### config.mk
export PLATFORM = asap7
export DESIGN_NAME = ctrl_sequencer
export DESIGN_NICKNAME = d
export VERILOG_FILES = /design/src/rtl/ctrl_sequencer.sv
export SDC_FILE = /design/constraint.sdc
export NUM_CORES = 1
export LEC_CHECK = 0
export BUFFER_PORTS_ARGS = -buffer_cell BUFx2_ASAP7_75t_R
export CORE_ASPECT_RATIO = 1.1
export CORE_MARGIN = 2
export CORE_UTILIZATION = 50
export CORNER = TC
export DETAILED_ROUTE_END_ITERATION = 10
export PLACE_DENSITY = 0.83
export SLEW_MARGIN = 20
export SYNTH_ARGS = -nofsm -noshare
export SYNTH_HDL_FRONTEND = slang
export SYNTH_SLANG_ARGS = --single-unit
### constraint.sdc
# times in ps, capacitances in fF
create_clock -name clk -period 620 [get_ports clk]
set_clock_uncertainty 20 [all_clocks]
set_input_delay 93 -clock clk [delete_from_list [all_inputs] [get_ports clk]]
set_output_delay 93 -clock clk [all_outputs]
set_load 5 [all_outputs]
### src/rtl/ctrl_sequencer.sv
// ---------------------------------------------------------------------------
// ctrl_sequencer
//
// Hardwired control unit for the bus-based datapath. It sequences the fetch,
// decode and execute phases of three-register ALU instructions and drives
// every datapath strobe.
//
// Instruction word: opcode ir[31:27], Ra ir[26:23] (dest), Rb ir[22:19],
// Rc ir[18:15]. Legal opcodes: add 00011, sub 00100, and 01001, or 01010,
// halt 11011. Every other opcode raises an illegal-opcode fault.
//
// State flow: IDLE -> T0 -> T1 (memory wait) -> T2 -> DEC -> T3 -> T4 -> T5 -> T0.
// DEC branches to HALT on halt or on an illegal opcode. A memory timeout in
// T1 also goes to HALT. HALT is left only through reset.
//
// All outputs are registered (Moore). The strobes for a state are computed
// from the next state and loaded on the same edge that enters that state.
// Each strobe is therefore high for exactly the cycles spent in its state.
// The fetch strobes of T0 depend on run. run is sampled on the edge that
// enters or holds T0. A T0 cycle with strobes always moves on to T1. A T0
// cycle without strobes re-samples run on its closing edge.
//
// Optional feature (macro CTRL_SEQUENCER_STEP_EN): adds a 1-bit input, step.
// T0 then fires only when run=1 and step=1 are seen together. A step input
// held high runs instructions back to back.
//
// Ports:
//   clk        in   system clock, rising edge
//   reset      in   synchronous, active-high reset
//   run        in   level; fetch the next instruction from T0
//   step       in   (CTRL_SEQUENCER_STEP_EN only) single-step qualifier
//   ir[31:0]   in   IR contents from the datapath
//   mem_ready  in   memory data valid
//   pc_out, inc_pc, mar_in, read, mdr_in, mdr_out, ir_in, y_in, z_in,
//   z_low_out  out  datapath strobes
//   gpr_in     out  one-hot register write enable  [NUM_REGS-1:0]
//   gpr_out    out  one-hot register bus drive     [NUM_REGS-1:0]
//   alu_op     out  ALU operation, equal to ir[31:27] in T4, 0 otherwise
//   busy       out  1 in any state other than IDLE/HALT
//   halted     out  1 in HALT
//   fault      out  00 none, 01 illegal opcode, 10 memory timeout (sticky)
// ---------------------------------------------------------------------------
module ctrl_sequencer #(
    parameter int NUM_REGS     = 16,
    parameter int MEM_WAIT_MAX = 15
) (
    input  logic                clk,
    input  logic                reset,
    input  logic                run,
`ifdef CTRL_SEQUENCER_STEP_EN
    input  logic                step,
`endif
    input  logic [31:0]         ir,
    input  logic                mem_ready,
    output logic                pc_out,
    output logic                inc_pc,
    output logic                mar_in,
    output logic                read,
    output logic                mdr_in,
    output logic                mdr_out,
    output logic                ir_in,
    output logic                y_in,
    output logic                z_in,
    output logic                z_low_out,
    output logic [NUM_REGS-1:0] gpr_in,
    output logic [NUM_REGS-1:0] gpr_out,
    output logic [4:0]          alu_op,
    output logic                busy,
    output logic                halted,
    output logic [1:0]          fault
);

    localparam logic [3:0] S_IDLE = 4'd0;
    localparam logic [3:0] S_T0   = 4'd1;
    localparam logic [3:0] S_T1   = 4'd2;
    localparam logic [3:0] S_T2   = 4'd3;
    localparam logic [3:0] S_DEC  = 4'd4;
    localparam logic [3:0] S_T3   = 4'd5;
    localparam logic [3:0] S_T4   = 4'd6;
    localparam logic [3:0] S_T5   = 4'd7;
    localparam logic [3:0] S_HALT = 4'd8;

    localparam logic [4:0] OP_ADD  = 5'b00011;
    localparam logic [4:0] OP_SUB  = 5'b00100;
    localparam logic [4:0] OP_AND  = 5'b01001;
    localparam logic [4:0] OP_OR   = 5'b01010;
    localparam logic [4:0] OP_HALT = 5'b11011;

    localparam logic [1:0] FAULT_NONE    = 2'b00;
    localparam logic [1:0] FAULT_ILLEGAL = 2'b01;
    localparam logic [1:0] FAULT_TIMEOUT = 2'b10;

    localparam int CNT_W = (MEM_WAIT_MAX < 2) ? 1 : $clog2(MEM_WAIT_MAX);
    // The last waiting T1 cycle is number MEM_WAIT_MAX. The counter holds the
    // number of cycles already waited, so the timeout fires at MAX-1.
    localparam logic [CNT_W-1:0] CNT_LAST = CNT_W'(MEM_WAIT_MAX - 1);

    logic [3:0]       state_reg, state_next;
    logic [CNT_W-1:0] wait_cnt_reg, wait_cnt_next;
    logic [1:0]       fault_reg, fault_next;

    logic pc_out_reg, inc_pc_reg, mar_in_reg, read_reg, mdr_in_reg;
    logic mdr_out_reg, ir_in_reg, y_in_reg, z_in_reg, z_low_out_reg;
    logic busy_reg, halted_reg;
    logic [4:0] alu_op_reg, alu_op_next;
    logic [NUM_REGS-1:0] gpr_in_reg, gpr_in_next;
    logic [NUM_REGS-1:0] gpr_out_reg, gpr_out_next;
    logic fetch_next;

    wire [4:0] opcode = ir[31:27];
    wire [3:0] ra     = ir[26:23];
    wire [3:0] rb     = ir[22:19];
    wire [3:0] rc     = ir[18:15];

    // Fetch request that qualifies the T0 strobes.
    logic fetch_req;
`ifdef CTRL_SEQUENCER_STEP_EN
    assign fetch_req = run & step;
`else
    assign fetch_req = run;
`endif

    // Next-state, wait counter and sticky fault.
    always_comb begin
        state_next    = state_reg;
        wait_cnt_next = wait_cnt_reg;
        fault_next    = fault_reg;
        case (state_reg)
            S_IDLE: state_next = S_T0;
            // pc_out_reg marks a T0 cycle that has already issued its strobes.
            S_T0:   if (pc_out_reg) state_next = S_T1;
            S_T1: begin
                if (mem_ready) begin
                    state_next    = S_T2;
                    wait_cnt_next = '0;
                end else if (wait_cnt_reg == CNT_LAST) begin
                    state_next    = S_HALT;
                    fault_next    = FAULT_TIMEOUT;
                    wait_cnt_next = '0;
                end else begin
                    wait_cnt_next = wait_cnt_reg + 1'b1;
                end
            end
            S_T2:   state_next = S_DEC;
            S_DEC: begin
                case (opcode)
                    OP_ADD, OP_SUB, OP_AND, OP_OR: state_next = S_T3;
                    OP_HALT: state_next = S_HALT;
                    default: begin
                        state_next = S_HALT;
                        fault_next = FAULT_ILLEGAL;
                    end
                endcase
            end
            S_T3:   state_next = S_T4;
            S_T4:   state_next = S_T5;
            S_T5:   state_next = S_T0;
            S_HALT: state_next = S_HALT;
            default: state_next = S_IDLE;
        endcase
    end

    // A T0 entered or held with a fetch request issues the fetch strobes.
    assign fetch_next  = (state_next == S_T0) && fetch_req;
    assign alu_op_next = (state_next == S_T4) ? opcode : 5'd0;

    // Register selects. Each phase decodes exactly one field, so each vector
    // stays one-hot even when Ra aliases Rb or Rc.
    generate
        for (genvar gi = 0; gi < NUM_REGS; gi++) begin : g_gpr_sel
            assign gpr_out_next[gi] = ((state_next == S_T3) && (rb == 4'(gi)))
                                   || ((state_next == S_T4) && (rc == 4'(gi)));
            assign gpr_in_next[gi]  = (state_next == S_T5) && (ra == 4'(gi));
        end
    endgenerate

    always_ff @(posedge clk) begin
        if (reset) begin
            state_reg     <= S_IDLE;
            wait_cnt_reg  <= '0;
            fault_reg     <= FAULT_NONE;
            pc_out_reg    <= 1'b0;
            inc_pc_reg    <= 1'b0;
            mar_in_reg    <= 1'b0;
            read_reg      <= 1'b0;
            mdr_in_reg    <= 1'b0;
            mdr_out_reg   <= 1'b0;
            ir_in_reg     <= 1'b0;
            y_in_reg      <= 1'b0;
            z_in_reg      <= 1'b0;
            z_low_out_reg <= 1'b0;
            alu_op_reg    <= 5'd0;
            gpr_in_reg    <= '0;
            gpr_out_reg   <= '0;
            busy_reg      <= 1'b0;
            halted_reg    <= 1'b0;
        end else begin
            state_reg     <= state_next;
            wait_cnt_reg  <= wait_cnt_next;
            fault_reg     <= fault_next;
            pc_out_reg    <= fetch_next;
            inc_pc_reg    <= fetch_next;
            mar_in_reg    <= fetch_next;
            read_reg      <= (state_next == S_T1);
            mdr_in_reg    <= (state_next == S_T1);
            mdr_out_reg   <= (state_next == S_T2);
            ir_in_reg     <= (state_next == S_T2);
            y_in_reg      <= (state_next == S_T3);
            z_in_reg      <= (state_next == S_T4);
            z_low_out_reg <= (state_next == S_T5);
            alu_op_reg    <= alu_op_next;
            gpr_in_reg    <= gpr_in_next;
            gpr_out_reg   <= gpr_out_next;
            busy_reg      <= (state_next != S_IDLE) && (state_next != S_HALT);
            halted_reg    <= (state_next == S_HALT);
        end
    end

    assign pc_out    = pc_out_reg;
    assign inc_pc    = inc_pc_reg;
    assign mar_in    = mar_in_reg;
    assign read      = read_reg;
    assign mdr_in    = mdr_in_reg;
    assign mdr_out   = mdr_out_reg;
    assign ir_in     = ir_in_reg;
    assign y_in      = y_in_reg;
    assign z_in      = z_in_reg;
    assign z_low_out = z_low_out_reg;
    assign alu_op    = alu_op_reg;
    assign gpr_in    = gpr_in_reg;
    assign gpr_out   = gpr_out_reg;
    assign busy      = busy_reg;
    assign halted    = halted_reg;
    assign fault     = fault_reg;

endmodule

# Yosys cells after proc, flatten, opt, wreduce, memory -nomap -nowiden
# Index checks and enable logic that the tools add are counted.
word_totals:
  regBits: 55
  inputBits: 36
  output_inout_bits: 51
  elab_cells: 174
op_classes:
  add_sub_neg: 1
  n_eq_ne: 70
  mux: 11
  bitwise: 1
  reduce_logical: 77
ops:
  columns: ["operator", "count"]
  rows:
  - ["$eq 4x4->1 const B", 27]
  - ["$eq 4x3->1 const B", 19]
  - ["$logic_and 1x1->1", 50]
  - ["$eq 4x2->1 const B", 10]
  - ["$pmux 4 s8", 1]
  - ["$mux 4", 6]
  - ["$eq 4x1->1 const B", 5]
  - ["$logic_not 4->1", 4]
  - ["$logic_or 1x1->1", 16]
  - ["$eq 5x4->1 const B", 2]
  - ["$mux 2", 3]
  - ["$ne 2x2->1 const B", 3]
  - ["$eq 5x2->1 const B", 1]
  - ["$eq 5x3->1 const B", 1]
  - ["$eq 5x5->1 const B", 1]
  - ["$reduce_or 5->1", 1]
  - ["$add 4x1->4 const B", 1]
  - ["$ne 4x4->1 const B", 1]
  - ["$pmux 2 s2", 1]
  - ["$reduce_and 4->1", 1]
  - ["$reduce_bool 4->1", 1]
  - ["$reduce_or 2->1", 2]
  - ["$reduce_or 4->1", 1]
  - ["$reduce_bool 2->1", 1]
  - ["$not 1->1", 1]

# Logic depth before layout (Yosys ltp)
# Gate-level depths: netlist of the first run.
logic_depth:
  ltp_word: 7
  mapped_depth: 7
  depth_no_buf: 5

# Worst setup path before layout of the first run
# OpenSTA, ideal clock, no wires.
synth_path:
  path_type: "input port to flip-flop"
  from: "input port ir[28]"
  to: "register gpr_out_reg[8], in the netlist gpr_out[8]"
  t_arrival_ps: 251.7
  required_ps: 579.3
  setup_slack_ps: 327.6
  path_stages: 5
  cell_sequence: "XNOR2x1 -> OR3x1 -> AO31x2 -> OR5x2 -> OAI22x1"
synth_via:
  elab_chain_cells: 7
  word_cells_on_any_way: 12
synth_rtl:
  columns: ["item", "line_no", "text"]
  rows:
  - ["from (decl)", "53", "input logic [31:0] ir,"]
  - ["$eq 5x2->1 (tied with other cells)", "146", "case (opcode)"]
  - ["$reduce_or 4->1 *", null, null]
  - ["$mux 4 *", "146", null]
  - ["$pmux 4 s8 *", "128", "case (state_reg)"]
  - ["$eq 4x3->1, on equally long branches", "171, 172", null]
  - ["$logic_and 1x1->1, on equally long branches", "171, 172", null]
  - ["$logic_or 1x1->1 *", "172", "|| ((state_next == S_T4) && (rc == 4'(gi)));"]
  - ["to (signal assigned)", "213", "gpr_out_reg <= gpr_out_next;"]
  - ["to (decl)", "107", "logic [NUM_REGS-1:0] gpr_out_reg, gpr_out_next;"]
# Mark *: on every way between the ends. The rest lies on a longest branch, timed or not.
# A chain may end at the register's enable or synchronous reset.

==> summary.txt, run 1 <==
Power
  • Clock network power share: 0.305
  • Power, Total: around 0.00022 W
  • Combinational fraction of design power: 0.180
  • Int Pwr: 0.000155 W
  • Flop pwr share: 0.515
  • Switching Fraction: 0.279
  • Lkg Pwr: 37.5 nW
  • Net Switching: between 0.00006 and 0.00007 W
  • VDD IR max: 1600 uV
  • Power Dens Cells: 5200 mW/mm2

Die
  • Die area: 152 um2
  • Row count: 31
  • Initial Util: 0.525
  • I/O pins: 87
  • Core area: 66.0 um2
  • Die Span X: 11.9 um
  • Die Y: 12.7 um

Global route
  • M3 Usage GRT: 0.104
  • GRT Util Overall: 0.0530
  • First-pass GRT wire length: roughly 1100 um
  • Grt ovf: 0
  • M2 usage: 0.102
  • Vias in the first global route: 2330
  • Top Usage Layer GRT: M3
  • Largest net degree at the start of global routing: 20
  • Routing usage on M4: 0.0231

Clocking
  • CTS tree: done
  • Setup bufs post-CTS: 0
  • Clock root buffer: BUFx2
  • # hold bufs at CTS: 0
  • CTS H-tree lvls: 2
  • Number of gates resized after CTS: 0
  • Clock slew at reported path FFs: 51 ps
  • CTS Buffer Depth: 2
  • CTS buffer count: 5
  • Worst skew pair latency: 60 ps
  • Sink Count: 54

STA
  • Peak Freq: 3.06 GHz
  • Minimum clock period: between 300 and 400 ps
  • Slew Limit Fails: 0
  • Setup repair after global routing missed its margin: false
  • Final hold vios: 0
  • Fin crit share: 0.527
  • Rel. slew slack: 0.591
  • Final setup fails: 0
  • Worst setup margin: 293 ps
  • Final setup TNS: 0 ps
  • Worst Max-Slew Pin Slew: about 130 ps

Outcome
  • Outcome: complete, no violations

Route
  • Antenna Nets Post-Route: 0
  • M2 WL: between 200 and 250 um
  • Initial DRT Pass Iterations: 4
  • Routed wire length: 670 um
  • Average routed wire per standard cell: 1.64 um
  • M3 WL post-DR: 315 um
  • M4 wire len: 75 um
  • DR iter-0 viols: 93
  • DR vias/cell: 6.02
  • DRC: 0
  • Vias: 2462

Setup path
  • FF-to-FF setup slack: approximately 320 ps
  • Type of origin of the critical path: flip-flop
  • CP Max Fanout: 10
  • Worst setup EP type: output port
  • Setup CP Type: flip-flop to output port
  • Reg2reg end: wait_cnt_reg[3]
  • Data required, critical path: around 500 ps
  • Reg2Reg Depth: 5
  • Worst reg2reg path startpoint: state_reg[1]
  • Worst setup path startpoint: state_reg[3]
  • Worst EP arrival: 214 ps

Finish
  • Final net count: 382
  • Fillers: 367
  • Final core occ: 0.628
  • Area growth syn-to-layout: 19.5%
  • Share of layout cells above drive strength 1: 0.334
  • Number of diodes: 0

Placed design
  • Pre-CTS setup slack: 262 ps
  • Final GP Congestion: between 0.5 and 0.6
  • Dpl hpwl: 555 um
  • IO Port Bufs: 71

Synthesis
  • Cell Area, Synth: 34.7 um2
  • Sequential area share after synthesis: 0.454
  • Yosys Warn Count: 1
  • Syn Inst Count: 283
  • Synth cell types: 35
  • Mean post-synth cell area: 0.123 um2
  • Syn Nets: 319
  • Yosys reg bits: 54
  • Ys async rst share: 0
  • Ys flop type: DFFHQNx1

Hold path
  • Worst hold path endpoint: ir_in
  • Hold crit path type: primary input to flip-flop
  • Hold path cells: 2
  • Worst Hold Launch: mem_ready

Run
  • Max_cap viols: 0
critical path: stages, from the launching register on:
cell      delay [ps]
DFFHQNx1          94
INVx2             24
BUFx2             34
through the flow:
stage / instance area [um2] / instances / hold slack, ps
after detailed placement: 40.3 / 401 / 48.4
after floorplan: 34.7 / 283 / 44.3
after global placement: 40.3 / 401 / 46.8
final: 41.4 / 409 / 24.6
after global routing: 41.4 / 409 / 21.8
after CTS: 41.4 / 409 / 24.3
kinds of logic (layout without fill, tap and decap cells):
logic type      Yosys count  after routing  share of synthesized area
compound gates           37             37                      0.129
simple gates             94             94                      0.255
flops                    54             54                      0.454
buf+inv                  93            157                      0.138
xor+xnor                  5              5                     0.0235
worst max path at each step:
stage,endpoint,cells past startpoint
floorplan,gpr_out[8],5
detailed placement,gpr_out[2],5
global route,halted,2
finish,halted,2
global placement,gpr_out[2],5
CTS,halted,2
layout make-up:
cell class	count	area, um2	share of cell area
Clock buffer	7	1.01	0.0243
Timing Repair Buffer	71	5.18	0.125
Inverter	78	3.46	0.0834
Sequential cell	54	15.7	0.380
Multi-Input combinational cell	136	14.1	0.341
Clock inverter	1	0.102	0.00246
Tap cell	62	1.81	0.0436
power by group through the flow:
| stage | clock network [W] | logic [W] | registers [W] |
|---|---|---|---|
| 6_report | 0.0000658 | 0.0000389 | 0.000111 |
| 5_1_grt | 0.0000689 | 0.0000410 | 0.000111 |
| 4_1_cts | 0.0000661 | 0.0000390 | 0.000111 |
| 3_5_place_dp | 0 | 0.0000389 | 0.000116 |
| 3_3_place_gp | 0 | 0.0000382 | 0.000116 |
| 2_1_floorplan | 0 | 0.0000364 | 0.000113 |
synthesized netlist by cell type, drive strengths merged, types with 2 or more instances:
| library cell | count | area share |
|---|---|---|
| NOR2 | 11 | 0.028 |
| AOI21 | 5 | 0.017 |
| INV | 78 | 0.10 |
| AND4 | 18 | 0.053 |
| AND2 | 21 | 0.053 |
| OAI21 | 2 | 0.0067 |
| AO21 | 7 | 0.018 |
| OA21 | 2 | 0.0059 |
| AO32 | 13 | 0.044 |
| OR2 | 2 | 0.0050 |
| AND5 | 2 | 0.0067 |
| AND3 | 20 | 0.050 |
| OAI22 | 2 | 0.0084 |
| OR3 | 6 | 0.015 |
| NAND2 | 5 | 0.013 |
| DFFHQN | 54 | 0.45 |
| OR4 | 6 | 0.018 |
| BUF | 15 | 0.039 |
| XNOR2 | 4 | 0.019 |
layer usage:
| metal | part of all wire | up-vias |
|---|---|---|
| M1 | - | 1037 |
| M2 | 0.33 | 1229 |
| M3 | 0.47 | 145 |
| M4 | 0.11 | 51 |
| M5 | 0.087 | 0 |
| M6 | 0 | 0 |
| M7 | 0 | - |
cells in the final DEF, fill, tap and decap left out, types with 2 or more instances in the layout:
cell,synthesis,layout
OAI22x1,2,2
XNOR2x2,3,3
OR3x1,6,6
OR4x1,6,6
NOR2x1,11,11
AOI21x1,5,5
OA21x2,2,2
BUFx2,8,76
NAND2x1,5,5
DFFHQNx1,54,54
AO32x1,13,13
AND4x1,17,17
AND3x1,20,20
INVx1,75,75
OR2x2,2,2
INVx2,3,3
AO21x1,7,7
OAI21x1,2,2
AND5x1,2,2
AND2x2,21,21
(Power assumes the default switching activity.)
==> run 2, diff against run 1 <==
ABC_AREA = 1   (was default)
PLACE_DENSITY = 0.82   (was 0.83)
clock period = 330 ps   (was 620 ps; I/O delays follow)
==> run 2 against run 1 <==
Compared with the run above: area after synthesis up 5.7%; worst setup slack worse by 260 ps; synthesized cell count up 9.2%.
==> summary.txt, run 2 <==
Synthesis
  • Cell Area, Synth: 36.6 um2 (+5.7%)
  • Top-count cell post-synth: INVx1
  • Yosys Warn Count: 1 (unchanged)
  • Post-synth top area share: 0.430 (-0.0244)
  • Largest family of logic cells by synthesized area: simple AND/OR/NAND/NOR gates
  • Post-synthesis compound-gate area fraction: 0.127 (-0.00216)
  • Simple-gate share of the synthesized area: 0.314 (+0.0591)
  • Yosys reg bits: 54 (unchanged)
  • Ys flop type: DFFHQNx1
  • Synth top area cells: DFFHQNx1 43%, INVx1 10%, NOR2x1 8.1%
  • Mean post-synth cell area: 0.119 um2 (-3.2%)
  • Syn Inst Count: 309 (+9.2%)
  • Xor/xnor cell area share of the yosys netlist: 0.00438 (-0.0192)
  • Area leader, netlist: DFFHQNx1
  • Most instantiated cells after synthesis: 86 x INVx1, 54 x DFFHQNx1, 34 x NOR2x1
  • Synth cell types: 23 (-34%)
  • Ys async rst share: 0 (unchanged)
  • Syn Nets: 345 (+8.2%)
  • Adder-cell share of the synthesized area: 0 (unchanged)
  • Sequential area share after synthesis: 0.430 (-0.0244)

Route
  • DR vias/cell: 5.33 (-12%)
  • Vias: 2423 (-1.6%)
  • Routed wire length: 645 um (-3.7%)
  • Average routed wire per standard cell: 1.42 um (-13%)
  • Initial DRT Pass Iterations: 3 (-1)
  • DR iter-0 viols: 41 (-56%)
  • Antenna Nets Post-Route: 0 (unchanged)
  • DRC: 0 (unchanged)

Setup path
  • Worst path buffer plus inverter count: 3 (+1)
  • Worst setup path startpoint: state_reg[2]
  • Data required, critical path: 352 ps (-155 ps)
  • WP depth: 8 (+6)
  • CP delay by family, top: simple AND/OR/NAND/NOR gates
  • Worst EP arrival: 324 ps (+110 ps)
  • Setup CP Type: flip-flop to flip-flop
  • Reg2Reg Depth: 8 (+3)
  • Worst setup EP type: flip-flop
  • Max stage delay on crit path: 67 ps (-27 ps)
  • Worst reg2reg path startpoint: state_reg[2]
  • Critical path cell sequence: INVx1, NAND2x2, INVx3, AND2x4, INVx2, AOI21x1, NAND3x1, OAI21x1
  • CP max-delay cell: DFFHQNx1
  • Type of origin of the critical path: flip-flop
  • CP Max Fanout: 7 (-3)

Power
  • Flop pwr share: 0.607 (+0.092)
  • Int Pwr: 0.000234 W (+50%)
  • Lkg Pwr: 38.8 nW (+3.5%)
  • VDD IR max: 2280 uV (+43%)
  • Switching Fraction: 0.276 (-0.00260)
  • Clock network power share: 0.257 (-0.048)
  • Power Dens Cells: 7250 mW/mm2 (+39%)
  • Net Switching: 0.0000891 W (+48%)
  • Combinational fraction of design power: 0.136 (-0.044)

Clocking
  • Setup bufs post-CTS: 0 (unchanged)
  • Worst skew pair latency: 57 ps (-3 ps)
  • CTS buffer count: 5 (unchanged)
  • Clock slew at reported path FFs: 46 ps (-5 ps)
  • CTS tree: done
  • Sink Count: 54 (unchanged)
  • CTS H-tree lvls: 2 (unchanged)
  • CTS Buffer Depth: 2 (unchanged)
  • Clock root buffer: BUFx2

STA
  • Rel. slew slack: 0.671 (+0.0800)
  • Final setup TNS: 0 ps (unchanged)
  • Worst Max-Slew Pin Slew: 105 ps (-25.6 ps)
  • Final setup fails: 0 (unchanged)
  • Slew Limit Fails: 0 (unchanged)
  • Setup repair after global routing missed its margin: false
  • Minimum clock period: 301 ps
  • Peak Freq: between 3 and 4 GHz
  • Fin crit share: 0.913
  • Final hold vios: 0 (unchanged)

Finish
  • Final core occ: 0.636 (+0.00875)
  • Most common cell after layout, fill and taps aside: INVx1
  • Number of diodes: 0 (unchanged)
  • Non-Filler Instances: 455 (+11%)
  • Area growth syn-to-layout: 21.6%
  • Final net count: 426 (+12%)
  • Share of layout cells above drive strength 1: 0.271 (-0.0632)
  • Most frequent cells in the layout: 86 x INVx1, 85 x BUFx2, 54 x DFFHQNx1

Die
  • Core area: 70.0 um2 (+6.1%)
  • Die area: 158 um2 (+3.8%)
  • I/O pins: 87 (unchanged)
  • Row count: 32 (+3.2%)
  • Die Span X: 12.2 um (+1.9%)
  • Die Y: 13.0 um (+1.9%)
  • Initial Util: 0.524 (-0.00186)

Outcome
  • Outcome: complete, no violations

Run
  • Max_cap viols: 0 (unchanged)

Global route
  • Largest net degree at the start of global routing: 17 (-15%)
  • Grt ovf: 0 (unchanged)
  • Vias in the first global route: 2433 (+4.4%)
  • First-pass GRT wire length: 1080 um (+2.5%)
  • GRT Util Overall: 0.0513 (-0.00173)

Placed design
  • Placed cells: 438 (+9.2%)
  • IO Port Bufs: 71 (unchanged)
  • Dpl hpwl: 560 um (+0.81%)
  • Final GP Congestion: 0.535 (-7.9%)

Hold path
  • Worst Hold Launch: reset
  • Hold crit path type: primary input to flip-flop
  • Hold path cells: 2 (unchanged)
run 2: cell types whose count changed after synthesis, sizes merged, moves of 5 or more:
| cell | before | now |
|---|---|---|
| OR4 | 6 | 0 |
| NOR2 | 11 | 35 |
| NAND2 | 5 | 34 |
| AND2 | 21 | 8 |
| OAI21 | 2 | 17 |
| AND4 | 18 | 0 |
| BUF | 15 | 9 |
| AO32 | 13 | 0 |
| INV | 78 | 88 |
| OR3 | 6 | 12 |
| NOR3 | 1 | 6 |
| AOI21 | 5 | 11 |
| NAND3 | 1 | 7 |
run 2: layout make-up:
class / count / area [um2]
Fill cell: 397 / 25.4
Multi-Input combinational cell: 158 / 16.3
Sequential cell: 54 / 15.7
Timing Repair Buffer: 83 / 6.09
Inverter: 88 / 3.89
Tap cell: 64 / 1.87
Clock buffer: 6 / 0.481
Clock inverter: 2 / 0.146
run 2: path summary, 6_finish.rpt:
path                          end  slack (ps)
setup / recovery       gpr_out[5]          29
hold / removal           fault[1]           2
setup reg to reg       gpr_out[5]          29
hold reg to reg   wait_cnt_reg[3]          37
run 2: kinds of logic after synthesis:
family	after synthesis
AOI/OAI and AO/OA	39
xor gates and xnor gates	1
buffers and inverters	97
DFF	54
and+or+nand+nor	118
run 2: what timing repair did:
item,CTS,global route
hold endpoints to repair,7,3
hold buffers,6,3
resized for setup,0,0
setup endpoints to repair,0,0
run 2: power groups by stage:
stage	registers [W]	clock network [W]	logic, W
2_1_floorplan	0.000205	0	0.0000327
3_3_place_gp	0.000205	0	0.0000417
3_5_place_dp	0.000205	0	0.0000423
4_1_cts	0.000196	0.0000844	0.0000436
5_1_grt	0.000196	0.0000904	0.0000463
6_report	0.000196	0.0000829	0.0000439
run 2: worst register-to-register path, stage delays in order (launching register included):
cell,delay (ps)
DFFHQNx1,67
INVx1,22
NAND2x2,18
INVx3,12
AND2x4,25
INVx2,10
AOI21x1,52
NAND3x1,41
OAI21x1,20
run 2: through the flow:
| stage | power (W) | setup slack, ps | hold slack, ps | instance area, um2 |
|---|---|---|---|---|
| final | 0.000323 | 28.7 | 2.32 | 44.5 |
| after global routing | 0.000333 | 16.8 | 1.92 | 44.5 |
| after CTS | 0.000324 | 28.1 | 0.457 | 44.3 |
| after detailed placement | 0.000248 | 33.9 | 39.7 | 43.3 |
| after global placement | 0.000247 | 37.4 | 38.6 | 43.3 |
| after floorplan | 0.000238 | 48.9 | 32.1 | 36.6 |
run 2: per-layer routing:
layer / global-route usage / vias to the layer above / wire length [um]
M7: 0 / - / 0
M6: 0 / 0 / 0
M5: 0.0282 / 0 / 57
M4: 0.0190 / 40 / 53
M3: 0.104 / 103 / 297
M2: 0.0996 / 1203 / 236
M1: - / 1077 / -
==> run 3, diff against run 2 <==
CORE_UTILIZATION = 47   (was 50)
PLACE_DENSITY = 0.81   (was 0.82)
clock period = 260 ps   (was 330 ps; I/O delays follow)
==> run 3 against run 2 <==
Compared with the run above: count of clock-buffer cells in the layout up 1; maximum frequency up 18%; first-iteration DRC count up 71%; worst hold slack better by 1.1 ps; worst setup slack worse by 23 ps; critical path type unchanged; critical endpoint is now fault[1].
==> summary.txt, run 3 (synthesis gave the netlist of run 2 again) <==
Power
  • VDD IR max: 3950 uV (+73%)
  • Net Switching: 0.000117 W (+32%)
  • Combinational fraction of design power: 0.144 (+0.008)
  • Lkg Pwr: 45.2 nW (+16%)
  • Clock network power share: 0.307 (+0.050)
  • Int Pwr: 0.000336 W (+44%)
  • Switching Fraction: 0.259 (-0.0173)
  • Flop pwr share: 0.548 (-0.059)
  • Power Dens Cells: 9350 mW/mm2 (+29%)

Finish
  • Most frequent cells in the layout: 101 x BUFx2, 83 x INVx1, 53 x DFFHQNx1
  • Final core occ: 0.654 (+0.0178)
  • Area growth syn-to-layout: 32.3%
  • Share of layout cells above drive strength 1: 0.369 (+0.0983)
  • Number of diodes: 0 (unchanged)
  • Design Area, Final: 48.5 um2 (+8.8%)
  • Final net count: 460 (+8.0%)
  • Most common cell after layout, fill and taps aside: BUFx2

Setup path
  • Setup CP Type: flip-flop to flip-flop
  • Worst setup EP type: flip-flop
  • Max stage delay on crit path: 63 ps (-4 ps)
  • Worst EP arrival: 276 ps (-47 ps)
  • Worst path buffer plus inverter count: 4 (+1)
  • CP Max Fanout: 4 (-3)
  • Cell mode on critical path: BUFx3
  • CP max-delay cell: DFFHQNx1
  • Type of origin of the critical path: flip-flop
  • Data required, critical path: 282 ps (-71 ps)
  • Critical path cell sequence: BUFx3, AND2x2, AND2x4, INVx2, AOI21x1, BUFx3, BUFx3, OAI21x1, AOI21x1
  • CP delay by family, top: buffers and inverters

Clocking
  • CTS tree: done
  • Sink Count: 54 (unchanged)
  • Clock root buffer: BUFx2
  • CTS Buffer Depth: 2 (unchanged)
  • Worst skew pair latency: 58 ps (about the same)
  • Clock slew at reported path FFs: 48 ps (+2 ps)
  • CTS H-tree lvls: 2 (unchanged)
  • CTS buffer count: 5 (unchanged)

Die
  • I/O pins: 87 (unchanged)
  • Die Y: 13.3 um (+2.2%)
  • Die Span X: 12.4 um (+2.1%)
  • Row count: 33 (+3.1%)
  • Die area: 165 um2 (+4.3%)
  • Initial Util: 0.494 (-0.0291)
  • Core area: 74.1 um2 (+5.9%)

STA
  • Peak Freq: 3.93 GHz (+18%)
  • Final setup fails: 0 (unchanged)
  • Slew Limit Fails: 0 (unchanged)
  • Rel. slew slack: 0.772 (+0.102)
  • Final hold vios: 0 (unchanged)
  • Worst Max-Slew Pin Slew: 72.8 ps (-32.6 ps)
  • Final setup TNS: 0 ps (unchanged)
  • Setup repair after global routing missed its margin: true
  • Worst setup margin: 5.51 ps (-23.2 ps)
  • Fin crit share: 0.979 (+0.0658)
  • Minimum clock period: 254 ps (-46.8 ps)
  • Worst Hold Slack: 3.47 ps (+1.14 ps)

Route
  • M3 WL post-DR: 342 um (+15%)
  • Vias: 2563 (+5.8%)
  • DRC: 0 (unchanged)
  • M4 wire len: 62 um (+17%)
  • Routed wire length: 679 um (+5.3%)
  • DR iter-0 viols: 70 (+71%)
  • DR vias/cell: 5.22 (-2.0%)
  • M2 WL: 237 um (+0.42%)
  • Antenna Nets Post-Route: 0 (unchanged)
  • Average routed wire per standard cell: 1.38 um (-2.4%)
  • Initial DRT Pass Iterations: 3 (unchanged)

Placed design
  • Pre-CTS setup slack: 1.95 ps (-32.0 ps)
  • Final GP Congestion: 0.558 (+4.2%)
  • IO Port Bufs: 71 (unchanged)
  • Dpl hpwl: 579 um (+3.5%)
  • DP Area: 44.8 um2 (+3.5%)

Outcome
  • Outcome: complete, no violations

Global route
  • GRT Util Overall: 0.0506 (-0.000735)
  • Vias in the first global route: 2518 (+3.5%)
  • Largest net degree at the start of global routing: 17 (unchanged)
  • First-pass GRT wire length: 1100 um (+2.4%)
  • Grt ovf: 0 (unchanged)

Run
  • Max_cap viols: 0 (unchanged)

Hold path
  • Hold crit path type: primary input to flip-flop
-- run 3: cell count changes in the layout (fill, tap and decap cells not counted), moves of 2 or more --
| cell | change |
|---|---|
| BUFx3 | +17 |
| OR3x2 | +5 |
| INVx1 | -3 |
| AND3x2 | +3 |
| BUFx6f | +2 |
| BUFx2 | +16 |
| NAND3x1 | -3 |
| INVx2 | +3 |
| OR3x1 | -5 |
| NAND3x2 | +3 |
| AND3x1 | -3 |
-- run 3: cell type report --
class | count | area, um2
repair buffers | 117 | 8.97
inverters | 88 | 3.94
flip-flops and latches | 54 | 15.8
multi-input cells | 158 | 16.9
clock inverters | 1 | 0.0729
well taps | 66 | 1.92
fillers | 411 | 25.6
clock buffers | 7 | 0.875
-- run 3: final timing paths --
kind / startpoint / endpoint / slack (ps) / cells after the start
max: state_reg[1] / fault[1] / 6 / 9
min: ir[25] / gpr_in[1] / 3 / 4
max reg2reg: state_reg[1] / fault[1] / 6 / 9
min reg2reg: wait_cnt_reg[3] / wait_cnt_reg[3] / 37 / 1
-- run 3: timing repair --
item                                    CTS  global route
endpoints found under the setup margin   12            29
cloned                                    0             0
hold buffers                             22             2
gates resized for setup                   0            13
setup buffers                             0             5
pin swaps                                 1             4
hold endpoints to repair                 43             8
-- run 3: per-stage QoR --
step	total power [W]	std cells
final	0.000453	491
after global routing	0.000465	491
after CTS	0.000454	484
after detailed placement	0.000318	454
after global placement	0.000317	454
after floorplan	0.000302	309
-- run 3: power by group through the flow --
stage / registers [W] / clock network [W] / logic (W)
2_1_floorplan: 0.000260 / 0 / 0.0000417
3_3_place_gp: 0.000260 / 0 / 0.0000570
3_5_place_dp: 0.000260 / 0 / 0.0000579
4_1_cts: 0.000249 / 0.000142 / 0.0000636
5_1_grt: 0.000249 / 0.000148 / 0.0000688
6_report: 0.000249 / 0.000139 / 0.0000654
-- run 3: worst reg2reg max path: cells and delay by family (launching register included) --
kind                   cells  stage delay, ps
and+or+nand+nor            2              44
DFF                        1              63
AOI/OAI and AO/OA          3              38
buffers and inverters      4              74
-- run 3: per-layer routing --
layer,GRT usage,vias up,share of wire
M4,0.0208,41,0.091
M1,-,1142,-
M2,0.0974,1285,0.35
M6,0,0,0
M5,0.0173,0,0.054
M7,0,-,0
M3,0.109,95,0.50
